File: config.mk
export PLATFORM = ihp-sg13g2
export DESIGN_NAME = uart_frame_tx
export DESIGN_NICKNAME = d
export VERILOG_FILES = /design/src/rtl/uart_frame_pkg.sv /design/src/rtl/sample_fifo.sv /design/src/rtl/uart_frame_tx.sv
export SDC_FILE = /design/constraint.sdc
export NUM_CORES = 1
export LEC_CHECK = 0
export BUFFER_PORTS_ARGS = -buffer_cell sg13g2_buf_4
export CAP_MARGIN = 10
export CORE_MARGIN = 20
export CORE_UTILIZATION = 45
export DETAILED_ROUTE_END_ITERATION = 12
export GPL_ROUTABILITY_DRIVEN = 0
export PLACE_DENSITY = 0.64
export SYNTH_ARGS = -nofsm -noshare
export SYNTH_HDL_FRONTEND = slang
export SYNTH_SLANG_ARGS = --single-unit
File: constraint.sdc
create_clock -name clk -period 3.4 [get_ports clk]
set_input_delay 0.34 -clock clk [delete_from_list [all_inputs] [get_ports clk]]
set_output_delay 0.34 -clock clk [all_outputs]
set_load 0.01 [all_outputs]
File: src/rtl/uart_frame_pkg.sv
// rtl/uart_frame_pkg.sv - shared state type, frame constants and checksum for the UART frame packetiser
package uart_frame_pkg;

   typedef enum logic [2:0] {
      ST_IDLE,
      ST_LOAD,
      ST_SEND,
      ST_WAIT_BUSY,
      ST_WAIT_IDLE
   } state_e;

   localparam int unsigned FRAME_LEN         = 5;
   localparam logic [7:0]  DEFAULT_SYNC_BYTE = 8'hA5;

   // Sync byte is deliberately not part of the sum.
   function automatic logic [7:0] frame_checksum(input logic [7:0] seq,
                                                 input logic [7:0] hi,
                                                 input logic [7:0] lo);
      return seq + hi + lo;
   endfunction

endpackage

File: src/rtl/sample_fifo.sv
// rtl/sample_fifo.sv - synchronous sample FIFO, power-of-two depth, push ignored when full
module sample_fifo #(
   parameter int unsigned WIDTH = 16,
   parameter int unsigned DEPTH = 4
) (
   input  logic             clk,
   input  logic             reset,
   input  logic             push,
   input  logic             pop,
   input  logic [WIDTH-1:0] wdata,
   output logic [WIDTH-1:0] rdata,
   output logic             full,
   output logic             empty
);

   localparam int unsigned AW = $clog2(DEPTH);

   logic [WIDTH-1:0] mem_q [DEPTH];
   logic [AW-1:0]    wr_ptr_q;
   logic [AW-1:0]    rd_ptr_q;
   logic [AW:0]      count_q;
   logic             do_push;
   logic             do_pop;

   assign full    = (count_q == (AW+1)'(DEPTH));
   assign empty   = (count_q == '0);
   assign do_push = push && !full;
   assign do_pop  = pop && !empty;
   assign rdata   = mem_q[rd_ptr_q];

   // Storage array; no reset needed since reads are gated by occupancy.
   always_ff @(posedge clk) begin
      if (do_push) begin
         mem_q[wr_ptr_q] <= wdata;
      end
   end

   // Pointers wrap naturally; simultaneous push and pop leave occupancy unchanged.
   always_ff @(posedge clk) begin
      if (reset) begin
         wr_ptr_q <= '0;
         rd_ptr_q <= '0;
         count_q  <= '0;
      end else begin
         if (do_push) wr_ptr_q <= wr_ptr_q + 1'b1;
         if (do_pop)  rd_ptr_q <= rd_ptr_q + 1'b1;
         count_q <= count_q + {{AW{1'b0}}, do_push} - {{AW{1'b0}}, do_pop};
      end
   end

endmodule

File: src/rtl/uart_frame_tx.sv
// rtl/uart_frame_tx.sv - packs buffered 16-bit samples into 5-byte frames for a byte UART
module uart_frame_tx
   import uart_frame_pkg::*;
#(
   parameter logic [7:0]  SYNC_BYTE   = DEFAULT_SYNC_BYTE,
   parameter int unsigned FIFO_DEPTH  = 4,
   parameter int unsigned ACK_TIMEOUT = 16
) (
   input  logic        clk,
   input  logic        reset,
   input  logic [15:0] sample_in,
   input  logic        sample_valid,
   output logic        sample_ready,
   output logic [0:7]  tx_data,
   output logic        send,
   input  logic        tx_busy,
   output logic        frame_busy,
   output logic        overflow,
   output logic        ack_err
);

   localparam int unsigned      CNT_W    = $clog2(ACK_TIMEOUT) + 1;
   localparam logic [CNT_W-1:0] CNT_LAST = CNT_W'(ACK_TIMEOUT - 1);
   localparam logic [2:0]       IDX_LAST = 3'(FRAME_LEN - 1);

   state_e           state_q;
   logic [15:0]      sample_q;
   logic [7:0]       frame_q [FRAME_LEN];
   logic [2:0]       idx_q;
   logic [2:0]       idx_d;
   logic [7:0]       seq_q;
   logic [CNT_W-1:0] cnt_q;
   logic [CNT_W-1:0] cnt_d;
   logic [7:0]       tx_data_q;
   logic             send_q;
   logic             frame_busy_q;
   logic             overflow_q;
   logic             ack_err_q;

   logic             fifo_full;
   logic             fifo_empty;
   logic             fifo_pop;
   logic [15:0]      fifo_rdata;

   assign fifo_pop = (state_q == ST_IDLE) && !fifo_empty && !tx_busy;
   assign cnt_d    = cnt_q + 1'b1;
   assign idx_d    = idx_q + 3'd1;

   sample_fifo #(
      .WIDTH (16),
      .DEPTH (FIFO_DEPTH)
   ) u_fifo (
      .clk   (clk),
      .reset (reset),
      .push  (sample_valid),
      .pop   (fifo_pop),
      .wdata (sample_in),
      .rdata (fifo_rdata),
      .full  (fifo_full),
      .empty (fifo_empty)
   );

   // Sticky overflow: a strobe that finds the buffer full is lost.
   always_ff @(posedge clk) begin
      if (reset) begin
         overflow_q <= 1'b0;
      end else if (sample_valid && fifo_full) begin
         overflow_q <= 1'b1;
      end
   end

   // Frame sequencer: pop, latch bytes, then one send/ack round-trip per byte.
   always_ff @(posedge clk) begin
      if (reset) begin
         state_q      <= ST_IDLE;
         sample_q     <= '0;
         idx_q        <= '0;
         seq_q        <= '0;
         cnt_q        <= '0;
         tx_data_q    <= '0;
         send_q       <= 1'b0;
         frame_busy_q <= 1'b0;
         ack_err_q    <= 1'b0;
      end else begin
         send_q    <= 1'b0;
         ack_err_q <= 1'b0;
         case (state_q)
            ST_IDLE: begin
               if (fifo_pop) begin
                  sample_q     <= fifo_rdata;
                  frame_busy_q <= 1'b1;
                  state_q      <= ST_LOAD;
               end
            end
            ST_LOAD: begin
               frame_q[0] <= SYNC_BYTE;
               frame_q[1] <= seq_q;
               frame_q[2] <= sample_q[15:8];
               frame_q[3] <= sample_q[7:0];
               frame_q[4] <= frame_checksum(seq_q, sample_q[15:8], sample_q[7:0]);
               idx_q      <= '0;
               tx_data_q  <= SYNC_BYTE;
               send_q     <= 1'b1;
               state_q    <= ST_SEND;
            end
            ST_SEND: begin
               cnt_q   <= '0;
               state_q <= ST_WAIT_BUSY;
            end
            ST_WAIT_BUSY: begin
               if (tx_busy) begin
                  state_q <= ST_WAIT_IDLE;
               end else if (cnt_d == CNT_LAST) begin
                  // No retry: the byte counts as sent and the frame carries on.
                  ack_err_q <= 1'b1;
                  state_q   <= ST_WAIT_IDLE;
               end else begin
                  cnt_q <= cnt_d;
               end
            end
            ST_WAIT_IDLE: begin
               if (!tx_busy) begin
                  if (idx_q == IDX_LAST) begin
                     seq_q        <= seq_q + 8'd1;
                     frame_busy_q <= 1'b0;
                     state_q      <= ST_IDLE;
                  end else begin
                     idx_q     <= idx_d;
                     tx_data_q <= frame_q[idx_d];
                     send_q    <= 1'b1;
                     state_q   <= ST_SEND;
                  end
               end
            end
            default: state_q <= ST_IDLE;
         endcase
      end
   end

   assign sample_ready = !fifo_full;
   assign tx_data      = tx_data_q;
   assign send         = send_q;
   assign frame_busy   = frame_busy_q;
   assign overflow     = overflow_q;
   assign ack_err      = ack_err_q;

endmodule

==> metrics.yaml, run 1 <==
fin_crit_sh_pct: 53.5
cpPeakStageDelay_ns: 0.55
cts_setup_buffers: 0
max_freq_ghz: 0.549
cts_sinks: 150
initial_core_util_pct: 45.8
synth_area_um2: 13400
grt_pass1_vias: 5312
maxSlewHeadroom_pct: 71.5
synth_flop_cell: "dfrbpq_1"
dr.pass1.iters: 4
rows: 45
grt_max_degree: 17
grt_pass1_wl_mm: 34.6
fanout_violations: 1
finalSetupViolations: 0
remaining_drc_errors: 0
yosysSeqAreaShare_pct: 54.7
ir_drop_uv: 4730
cellLeakagePower_nw: 917
cts-root-buf: "buf_8"
worstPathArrival_ns: 2.07
die_height_um: 213
ys_seq_elements: 150
tap_cells: 0
ctsHtreeMaxLevel: 5
dp_hpwl_mm: 16.5
worst_pin_slew_ns: 0.714
violations: "fanout limit"
fin_nets: 895
path_cells: "nor2_1 > nand2_1 > and2_1 > inv_1 > nor3_1 > buf_1 > mux2_1"
drtAntennaViolNets: 0
yosys.area.top_type: "dfrbpq_1"
clk_pin_slew_ns: 0.03
cap_violations: 0
wire_per_inst_um: 24.4
critPathLaunchType: "flop"
critPathCaptureType: "flop"
tritoncts: "built"
overflow: 0
clk_latency_ns: 0.38
fin_total_pwr_w: 0.00544
layout-drive-gt1-share_pct: 9.85
clock_tree.buffer_depth: 3
area_growth_pct: 21.7
ys_top_cells_by_area: "dfrbpq_1, mux2_1, mux4_1"
dieArea_um2: 45300
antenna_cells: 0
hold_viol: 0
antenna_found_initial: 0
core-area_um2: 29300
drtIter0Drc: 250
drv_slew: 0
cts_hold_buf: 0
synth_top_area_share_pct: 54.7
synth.avg_cell_area_um2: 20.4
ctsResizeCount: 0
io_pins: 33
timing.final.crit_period_ns: 1.82
hold_class: "primary input to flop"
portBuffers: 32
vias: 5041
skew_ns: 0.0248
final.setup.tns_ns: 0
required_ns: 3.65
crit_fanout: 8
p_per_area_nw_per_um2: 332
slowest_stage: "nor3_1"
avgViaCountPerCell: 5.71
grt_use_total_pct: 6.56
ys_warn_count: 4
synthCells: 659
totalWireLength_mm: 21.5
rsz0062_at_grt: "false"
fp.dieW_um: 213
critical_path_class: "flop to flop"
cts_buffers: 49
status: "finished with violations"
yosys.cell_types.count: 35
==> worst max-delay path, delay by kind of cell, from the launching register on <==
family	cells	cell delay, ns
buffers and inverters	2	0.39
DFF	1	0.24
muxes	1	0.21
and+or+nand+nor	4	0.85
==> per-stage QoR <==
step | hold slack [ns] | worst slack [ns] | cell area (um^2) | utilization, % | cells
6_report | 0.123 | 1.58 | 16400 | 55.8 | 883
2_1_floorplan | 0.262 | 1.91 | 14500 | - | 808
3_5_place_dp | 0.281 | 1.48 | 14800 | 50.5 | 824
4_1_cts | 0.111 | 1.50 | 16400 | 55.8 | 883
3_3_place_gp | 0.274 | 1.52 | 14800 | 50.5 | 824
5_1_grt | 0.0476 | 1.40 | 16400 | 55.8 | 883
==> logic make-up after synthesis <==
logic type / synth area share (%)
xor+xnor: 4.21
buf+inv: 3.89
compound gates: 7.46
flops: 54.7
other cells: 0.0540
mux: 18.1
simple gates: 11.6
==> Yosys cell counts, types with 2 or more instances <==
cell / count
a21o_1: 4
a21oi_1: 38
a221oi_1: 5
a22oi_1: 15
and2_1: 6
and4_1: 3
buf_1: 41
buf_2: 8
buf_4: 2
dfrbpq_1: 150
inv_1: 13
mux2_1: 91
mux4_1: 20
nand2_1: 76
nand2b_1: 4
nand3_1: 16
nand3b_1: 5
nand4_1: 3
nor2_1: 50
nor2b_1: 3
nor3_1: 9
o21ai_1: 41
or2_1: 5
or3_1: 3
xnor2_1: 27
xor2_1: 12
==> report_power, final <==
| group | switching (W) | internal [W] |
|---|---|---|
| sequential | 0.000131 | 0.00283 |
| combinational | 0.000190 | 0.000274 |
| clock | 0.000606 | 0.00140 |
==> state kept, by name (all words and copies together), names as in the netlist, 2 cells and up <==
signal           cells
u_fifo.rd_ptr_q      2
idx_q                3
u_fifo.count_q       3
frame_q             32
cnt_q                5
sample_q            16
u_fifo.mem_q        64
state_q              3
seq_q                8
tx_data              8
u_fifo.wr_ptr_q      2
==> per-layer routing <==
layer | track usage [%] | routed length, um | vias up
Metal2 | 16.9 | 12100 | 2255
Metal3 | 10.1 | 9090 | 61
Metal1 | - | - | 2725
Metal5 | 0 | 0 | -
Metal4 | 0.00986 | 293 | 0
==> cell type report <==
cell class / count / area, um^2
Fill cell: 1519 / 13000
Multi-Input combinational cell: 442 / 5560
Sequential cell: 150 / 7350
Timing Repair Buffer: 68 / 726
Clock buffer: 49 / 1500
Clock inverter: 10 / 54.4
Inverter: 14 / 78.0
Tie cell: 150 / 1090
==> worst paths after layout <==
| kind | cells past startpoint | slack (ns) | end | start |
|---|---|---|---|---|
| max | 7 | 1.58 | u_fifo.mem_q[0][2]$_DFFE_PP_ | u_fifo.count_q[0]$_SDFF_PP0_ |
| min | 2 | 0.12 | tx_data[3]$_SDFFE_PP0P_ | reset |
| max reg2reg | 7 | 1.58 | u_fifo.mem_q[0][2]$_DFFE_PP_ | u_fifo.count_q[0]$_SDFF_PP0_ |
| min reg2reg | 2 | 0.29 | frame_q[3][5]$_DFFE_PP_ | frame_q[3][5]$_DFFE_PP_ |
==> layout by cell type (no fill, tap or decap), types with 6 or more instances in the layout <==
| master | synthesis | routed |
|---|---|---|
| dfrbpq_1 | 150 | 150 |
| tiehi | 1 | 150 |
| mux2_1 | 91 | 91 |
| nand2_1 | 76 | 76 |
| nor2_1 | 50 | 50 |
| o21ai_1 | 41 | 41 |
| a21oi_1 | 38 | 38 |
| buf_1 | 41 | 36 |
| buf_8 | 0 | 33 |
| buf_4 | 2 | 32 |
| xnor2_1 | 27 | 27 |
| inv_1 | 13 | 23 |
| mux4_1 | 20 | 20 |
| nand3_1 | 16 | 16 |
| buf_16 | 1 | 16 |
| a22oi_1 | 15 | 15 |
| xor2_1 | 12 | 12 |
| nor3_1 | 9 | 9 |
| and2_1 | 6 | 6 |
Note: power is estimated with default switching activity, not from simulation.
==> inputs of run 2 (changes only) <==
- clock period: 3.4 -> 1.69 ns (I/O delays scaled with it)
==> run 2 against run 1 <==
The run still ends with fanout limit unresolved. Design area rose by 2.7%. Non-clock buffer count rose by 33. Via count up 2.6%. Clock skew down 0.018 ns. Global-route usage rose by 0.15 points. Total power rose by 100%. Sequential share of layout area decreased by 1.2 points. Clock-buffer cell count is the same. Register-to-register slack worse by 1.4 ns. Worst hold slack got worse by 0.11 ns. Clock power rose by 100%. Critical path type unchanged. Critical endpoint is now frame_q[4][7]$_DFFE_PP_.
==> metrics.yaml, run 2 (synthesized netlist as in run 1, its figures left out) <==
grt_use_total_pct: 6.72  # +0.15 points
grt_pass1_vias: 5498  # +3.5%
drv_slew: 0  # unchanged
cts-root-buf: "buf_8"
antenna_found_initial: 0  # unchanged
clk_latency_ns: 0.37  # about the same
tritoncts: "built"
initial_core_util_pct: 45.8  # unchanged
path_cells: "xnor2_1 > xnor2_1 > a22oi_1 > or2_2 > a221oi_1 > buf_2 > or4_1 > nand3_1"
status: "finished with violations"
dp_hpwl_mm: 16.8  # +1.5%
antenna_cells: 0  # unchanged
fp.dieW_um: 213  # unchanged
drtAntennaViolNets: 0  # unchanged
p_per_area_nw_per_um2: 654  # +97%
holdPathStages: 3  # +1
avgViaCountPerCell: 5.65  # -1.1%
overflow: 0  # unchanged
clock_tree.buffer_depth: 3  # unchanged
final_area_um2: 16800  # +2.7%
largest-register: "u_fifo.mem_q"
required_ns: 1.93  # -1.72 ns
cpPeakStageDelay_ns: 0.24  # -0.31 ns
worst_pin_slew_ns: 0.410  # -0.304 ns
timing.final.crit_period_ns: 1.51  # -0.310 ns
layout_common_cells: "dfrbpq_1, tiehi, mux2_1"
drtIter0Drc: 281  # +12%
worstPathArrival_ns: 1.75  # -0.32 ns
rsz0062_at_grt: "false"
switching_share_pct: 17.2  # +0.11 points
clock_power_share_pct: 36.7  # -0.3 points
cts_sinks: 150  # unchanged
cellLeakagePower_nw: 893  # -2.6%
placed_area_um2: 15000  # +1.0%
area_growth_pct: 25.1
fanout_violations: 1  # unchanged
fin_cells: 916  # +3.7%
ctsHtreeMaxLevel: 5  # unchanged
crit_top_cell: "xnor2_1"
hold_class: "primary input to flop"
remaining_drc_errors: 0  # unchanged
power_frac_seq_pct: 54.2  # -0.3 points
tap_cells: 0  # unchanged
rows: 45  # unchanged
fin_nets: 928  # +3.7%
max_freq_ghz: 0.662  # +21%
vias: 5173  # +2.6%
largest_register_ffs: 64  # unchanged
p_switching_w: 0.00189  # +100%
ctsResizeCount: 0  # unchanged
core-area_um2: 29300  # unchanged
grt_pass1_wl_mm: 35.3  # +2.0%
dieArea_um2: 45300  # unchanged
maxSlewHeadroom_pct: 83.7  # +12 points
top_regs: "u_fifo.mem_q: 64 flops, frame_q: 32 flops, sample_q: 16 flops"
crit_fanout: 6  # -2
fin_util_pct: 57.3  # +1.5 points
dr.pass1.iters: 4  # unchanged
final.setup.tns_ns: 0  # unchanged
wire_per_inst_um: 23.9  # -1.7%
totalWireLength_mm: 21.9  # +1.9%
die_height_um: 213  # unchanged
reg2reg_depth: 8  # +1
hold_viol: 0  # unchanged
ir_drop_uv: 18400  # +290%
slowest_stage: "dfrbpq_1"
cts_buffers: 49  # unchanged
violations: "fanout limit"
layout-drive-gt1-share_pct: 10.8  # +0.96 points
io_pins: 33  # unchanged
p_int_w: 0.00911  # +100%
skew_ns: 0.00722  # -0.0176 ns
critical_path_class: "flop to flop"
critPathLaunchType: "flop"
finalSetupViolations: 0  # unchanged
portBuffers: 32  # unchanged
fin_crit_sh_pct: 89.4  # +36 points
critPathCaptureType: "flop"
clk_pin_slew_ns: 0.02  # about the same
place_inst: 838  # +1.7%
pwr-share-comb_pct: 9.1  # +0.6 points
grt_max_degree: 17  # unchanged
cap_violations: 0  # unchanged
## run 2: power groups by stage
| stage | registers (W) | logic [W] | clock network [W] |
|---|---|---|---|
| 2_1_floorplan | 0.00589 | 0.000771 | 0 |
| 3_3_place_gp | 0.00598 | 0.000946 | 0 |
| 3_5_place_dp | 0.00601 | 0.000968 | 0 |
| 4_1_cts | 0.00597 | 0.00100 | 0.00409 |
| 5_1_grt | 0.00601 | 0.00110 | 0.00427 |
| 6_report | 0.00596 | 0.000995 | 0.00404 |
## run 2: path summary, 6_finish.rpt
| path | from | to | slack (ns) |
|---|---|---|---|
| max | seq_q[1]$_SDFFE_PP0P_ | frame_q[4][7]$_DFFE_PP_ | 0.18 |
| min | tx_busy | state_q[2]$_SDFFE_PP0P_ | 0.02 |
| max reg2reg | seq_q[1]$_SDFFE_PP0P_ | frame_q[4][7]$_DFFE_PP_ | 0.18 |
| min reg2reg | frame_q[4][3]$_DFFE_PP_ | frame_q[4][3]$_DFFE_PP_ | 0.28 |
## run 2: area by class of cell
cell class / instances / area, um^2
clock inverters: 10 / 54.4
fillers: 1521 / 12500
multi-input cells: 442 / 5560
clock buffers: 49 / 1500
inverters: 14 / 78.0
flip-flops and latches: 150 / 7350
tie cells: 150 / 1090
repair buffers: 101 / 1170
## run 2: repair_timing
item / in CTS / in global routing
hold buffers: 16 / 1
setup buffers: 0 / 2
hold endpoints to repair: 49 / 1
endpoints found under the setup margin: 0 / 3
## run 2: through the flow
| stage | total power (W) | worst slack (ns) | hold WS [ns] |
|---|---|---|---|
| final | 0.0110 | 0.180 | 0.0172 |
| after global routing | 0.0114 | 0.0489 | 0.00906 |
| after CTS | 0.0111 | 0.0391 | 0.00160 |
| after detailed placement | 0.00698 | 0.0358 | 0.280 |
| after global placement | 0.00692 | 0.104 | 0.274 |
| after floorplan | 0.00666 | 0.250 | 0.262 |
## run 2: metal layers
metal	vias to the layer above	routed length (um)	track usage (%)
Metal1	2801	-	-
Metal2	2302	12500	17.5
Metal3	68	9130	10.1
Metal4	2	312	0.0493
Metal5	-	19	0
## run 2: worst max-delay path, delay by kind of cell (launching register included)
family / cells / cell delay, ns
and+or+nand+nor: 3 / 0.35
xor gates and xnor gates: 2 / 0.35
AOI/OAI and AO/OA: 2 / 0.32
DFF: 1 / 0.24
buffers and inverters: 1 / 0.14
==> inputs of run 3 (changes only) <==
- CORE_UTILIZATION: 45 -> 61
- PLACE_DENSITY: 0.64 -> 0.83
==> run 3 against run 2 <==
Total power increased by 0.29%. Sequential share of layout area about the same. Clock power about the same. Clock skew decreased by 0.00089 ns. Sequential power about the same. Register-to-register slack got worse by 0.06 ns. Critical endpoint is now frame_q[4][5]$_DFFE_PP_. Via count increased by 4.4%. Highest routed layer is now Metal4. Die area decreased by 22%. Worst hold slack improved by 0.099 ns. The flow still finishes with violations (fanout limit). Utilization increased by 22 points. Design area about the same. Combinational power about the same.
==> metrics.yaml, run 3 (synthesized netlist as in run 1, its figures left out) <==
cts-root-buf: "buf_8"
hold_class: "primary input to flop"
ctsHtreeMaxLevel: 5  # unchanged
totalWireLength_mm: 22.7  # +3.7%
violations: "fanout limit"
status: "finished with violations"
avgViaCountPerCell: 5.90  # +4.4%
tritoncts: "built"
dr.pass1.iters: 4  # unchanged
antenna_found_initial: 0  # unchanged
p_per_area_nw_per_um2: 656  # +0.26%
worst_pin_slew_ns: 0.336  # -0.0742 ns
fanout_violations: 1  # unchanged
top_regs: "u_fifo.mem_q: 64 flops, frame_q: 32 flops, sample_q: 16 flops"
fin_nets: 928  # unchanged
largest-register: "u_fifo.mem_q"
reg2reg_depth: 8  # unchanged
vias: 5403  # +4.4%
clk_latency_ns: 0.37  # about the same
max_freq_ghz: 0.636  # -3.9%
rr_startpoint: "sample_q[9]$_SDFFE_PP0P_"
critPathLaunchType: "flop"
io_pins: 33  # unchanged
drv_slew: 0  # unchanged
drtIter0Drc: 348  # +24%
ir_drop_uv: 8060  # -56%
hold_viol: 0  # unchanged
required_ns: 1.93  # about the same
cts_buffers: 49  # unchanged
cts_sinks: 150  # unchanged
rsz0062_at_grt: "false"
hp-start: "reset"
fin_crit_sh_pct: 93.0  # +3.6 points
drtAntennaViolNets: 0  # unchanged
portBuffers: 32  # unchanged
initial_core_util_pct: 63.3  # +17 points
critical_path_class: "flop to flop"
p_switching_w: 0.00192  # +1.6%
area_growth_pct: 25.1  # about the same
reg2reg_to: "frame_q[4][5]$_DFFE_PP_"
largest_register_ffs: 64  # unchanged
cp-startpoint: "sample_q[9]$_SDFFE_PP0P_"
grt_use_total_pct: 8.70  # +2.0 points
cap_violations: 0  # unchanged
grt_pass1_wl_mm: 36.5  # +3.5%
fp.dieW_um: 188  # -11%
grt_max_degree: 17  # unchanged
clk_pin_slew_ns: 0.03  # about the same
layout_common_cells: "dfrbpq_1, tiehi, mux2_1"
wire_per_inst_um: 24.8  # +3.7%
clock_tree.buffer_depth: 3  # unchanged
clock_power_share_pct: 36.8  # about the same
dp_hpwl_mm: 16.4  # -2.3%
cellLeakagePower_nw: 416  # -53%
maxSlewHeadroom_pct: 86.6  # +3.0 points
grt_pass1_vias: 5557  # +1.1%
timing.final.crit_period_ns: 1.57  # +0.0612 ns
endpoint: "frame_q[4][5]$_DFFE_PP_"
die_height_um: 188  # -11%
dieArea_um2: 35500  # -22%
antenna_cells: 0  # unchanged
remaining_drc_errors: 0  # unchanged
skew_ns: 0.00633  # -0.000889 ns
p_int_w: 0.00911  # about the same
critPathCaptureType: "flop"
layout-drive-gt1-share_pct: 10.5  # -0.33 points
pwr-share-comb_pct: 9.1  # about the same
overflow: 0  # unchanged
switching_share_pct: 17.4  # +0.23 points
r2r_setup_slack_ns: 0.12  # -0.06 ns
worstPathArrival_ns: 1.81  # +0.06 ns
final.setup.tns_ns: 0  # unchanged
power_frac_seq_pct: 54.1  # about the same
tap_cells: 0  # unchanged
core-area_um2: 21200  # -28%
setup_ws_ns: 0.119  # -0.0612 ns
pre_cts_ws_ns: 0.0524  # +0.0166 ns
rows: 38  # -16%
crit_fanout: 5  # -1
finalSetupViolations: 0  # unchanged
run 3: worst min path at each step:
stage | slack (ns) | endpoint | cells after the start
floorplan | 0.26 | frame_q[3][3]$_DFFE_PP_ | 2
global placement | 0.27 | frame_q[3][3]$_DFFE_PP_ | 2
detailed placement | 0.28 | cnt_q[4]$_SDFFE_PP0P_ | 2
CTS | 0.005 | u_fifo.mem_q[0][7]$_DFFE_PP_ | 2
global route | 0.11 | frame_q[4][6]$_DFFE_PP_ | 4
finish | 0.12 | frame_q[4][6]$_DFFE_PP_ | 4
run 3: stage by stage:
step	area [um^2]	hold slack, ns	power [W]	utilization, %	cells
after floorplan	14500	0.262	0.00666	-	808
after global placement	14900	0.272	0.00689	70.4	838
after detailed placement	14900	0.281	0.00696	70.4	838
after CTS	16800	0.00505	0.0110	79.0	914
after global routing	16800	0.112	0.0113	79.2	916
final	16800	0.116	0.0110	79.2	916
run 3: worst max-delay path, cell delays in order, from the launching register on:
cell      delay (ns)
dfrbpq_1        0.24
xnor2_1         0.13
xnor2_1         0.23
a22oi_1         0.21
or2_2           0.20
a221oi_1        0.14
buf_2           0.14
xnor2_1         0.08
o21ai_1         0.08
run 3: what timing repair did:
item / 4_1_cts / 5_1_grt
hold buffers: 17 / 1
gates resized for setup: 0 / 0
setup endpoints to repair: 0 / 3
setup buffers: 0 / 1
hold endpoints to repair: 44 / 3
run 3: power groups by stage:
stage,Combinational (W),Clock (W),Sequential [W]
floorplan,0.000771,0,0.00589
global placement,0.000916,0,0.00598
detailed placement,0.000949,0,0.00601
CTS,0.000990,0.00408,0.00597
global route,0.00109,0.00424,0.00602
finish,0.00100,0.00405,0.00597
run 3: area by class of cell:
cell class	instances	area, um^2
tie	150	1090
clock inverter	10	54.4
multi-input combinational	442	5560
timing repair buffer	101	1180
sequential	150	7350
inverter	14	78.0
clock buffer	49	1500
fill	754	4430
run 3: routing by layer:
metal   wire [um]  up-vias  GRT usage, %  part of all wire [%]
Metal1          -     2799             -                     -
Metal2      13300     2470          24.3                    59
Metal5          0        -             0                     0
Metal3       8790      134          11.9                    39
Metal4        641        0        0.0627                   2.8
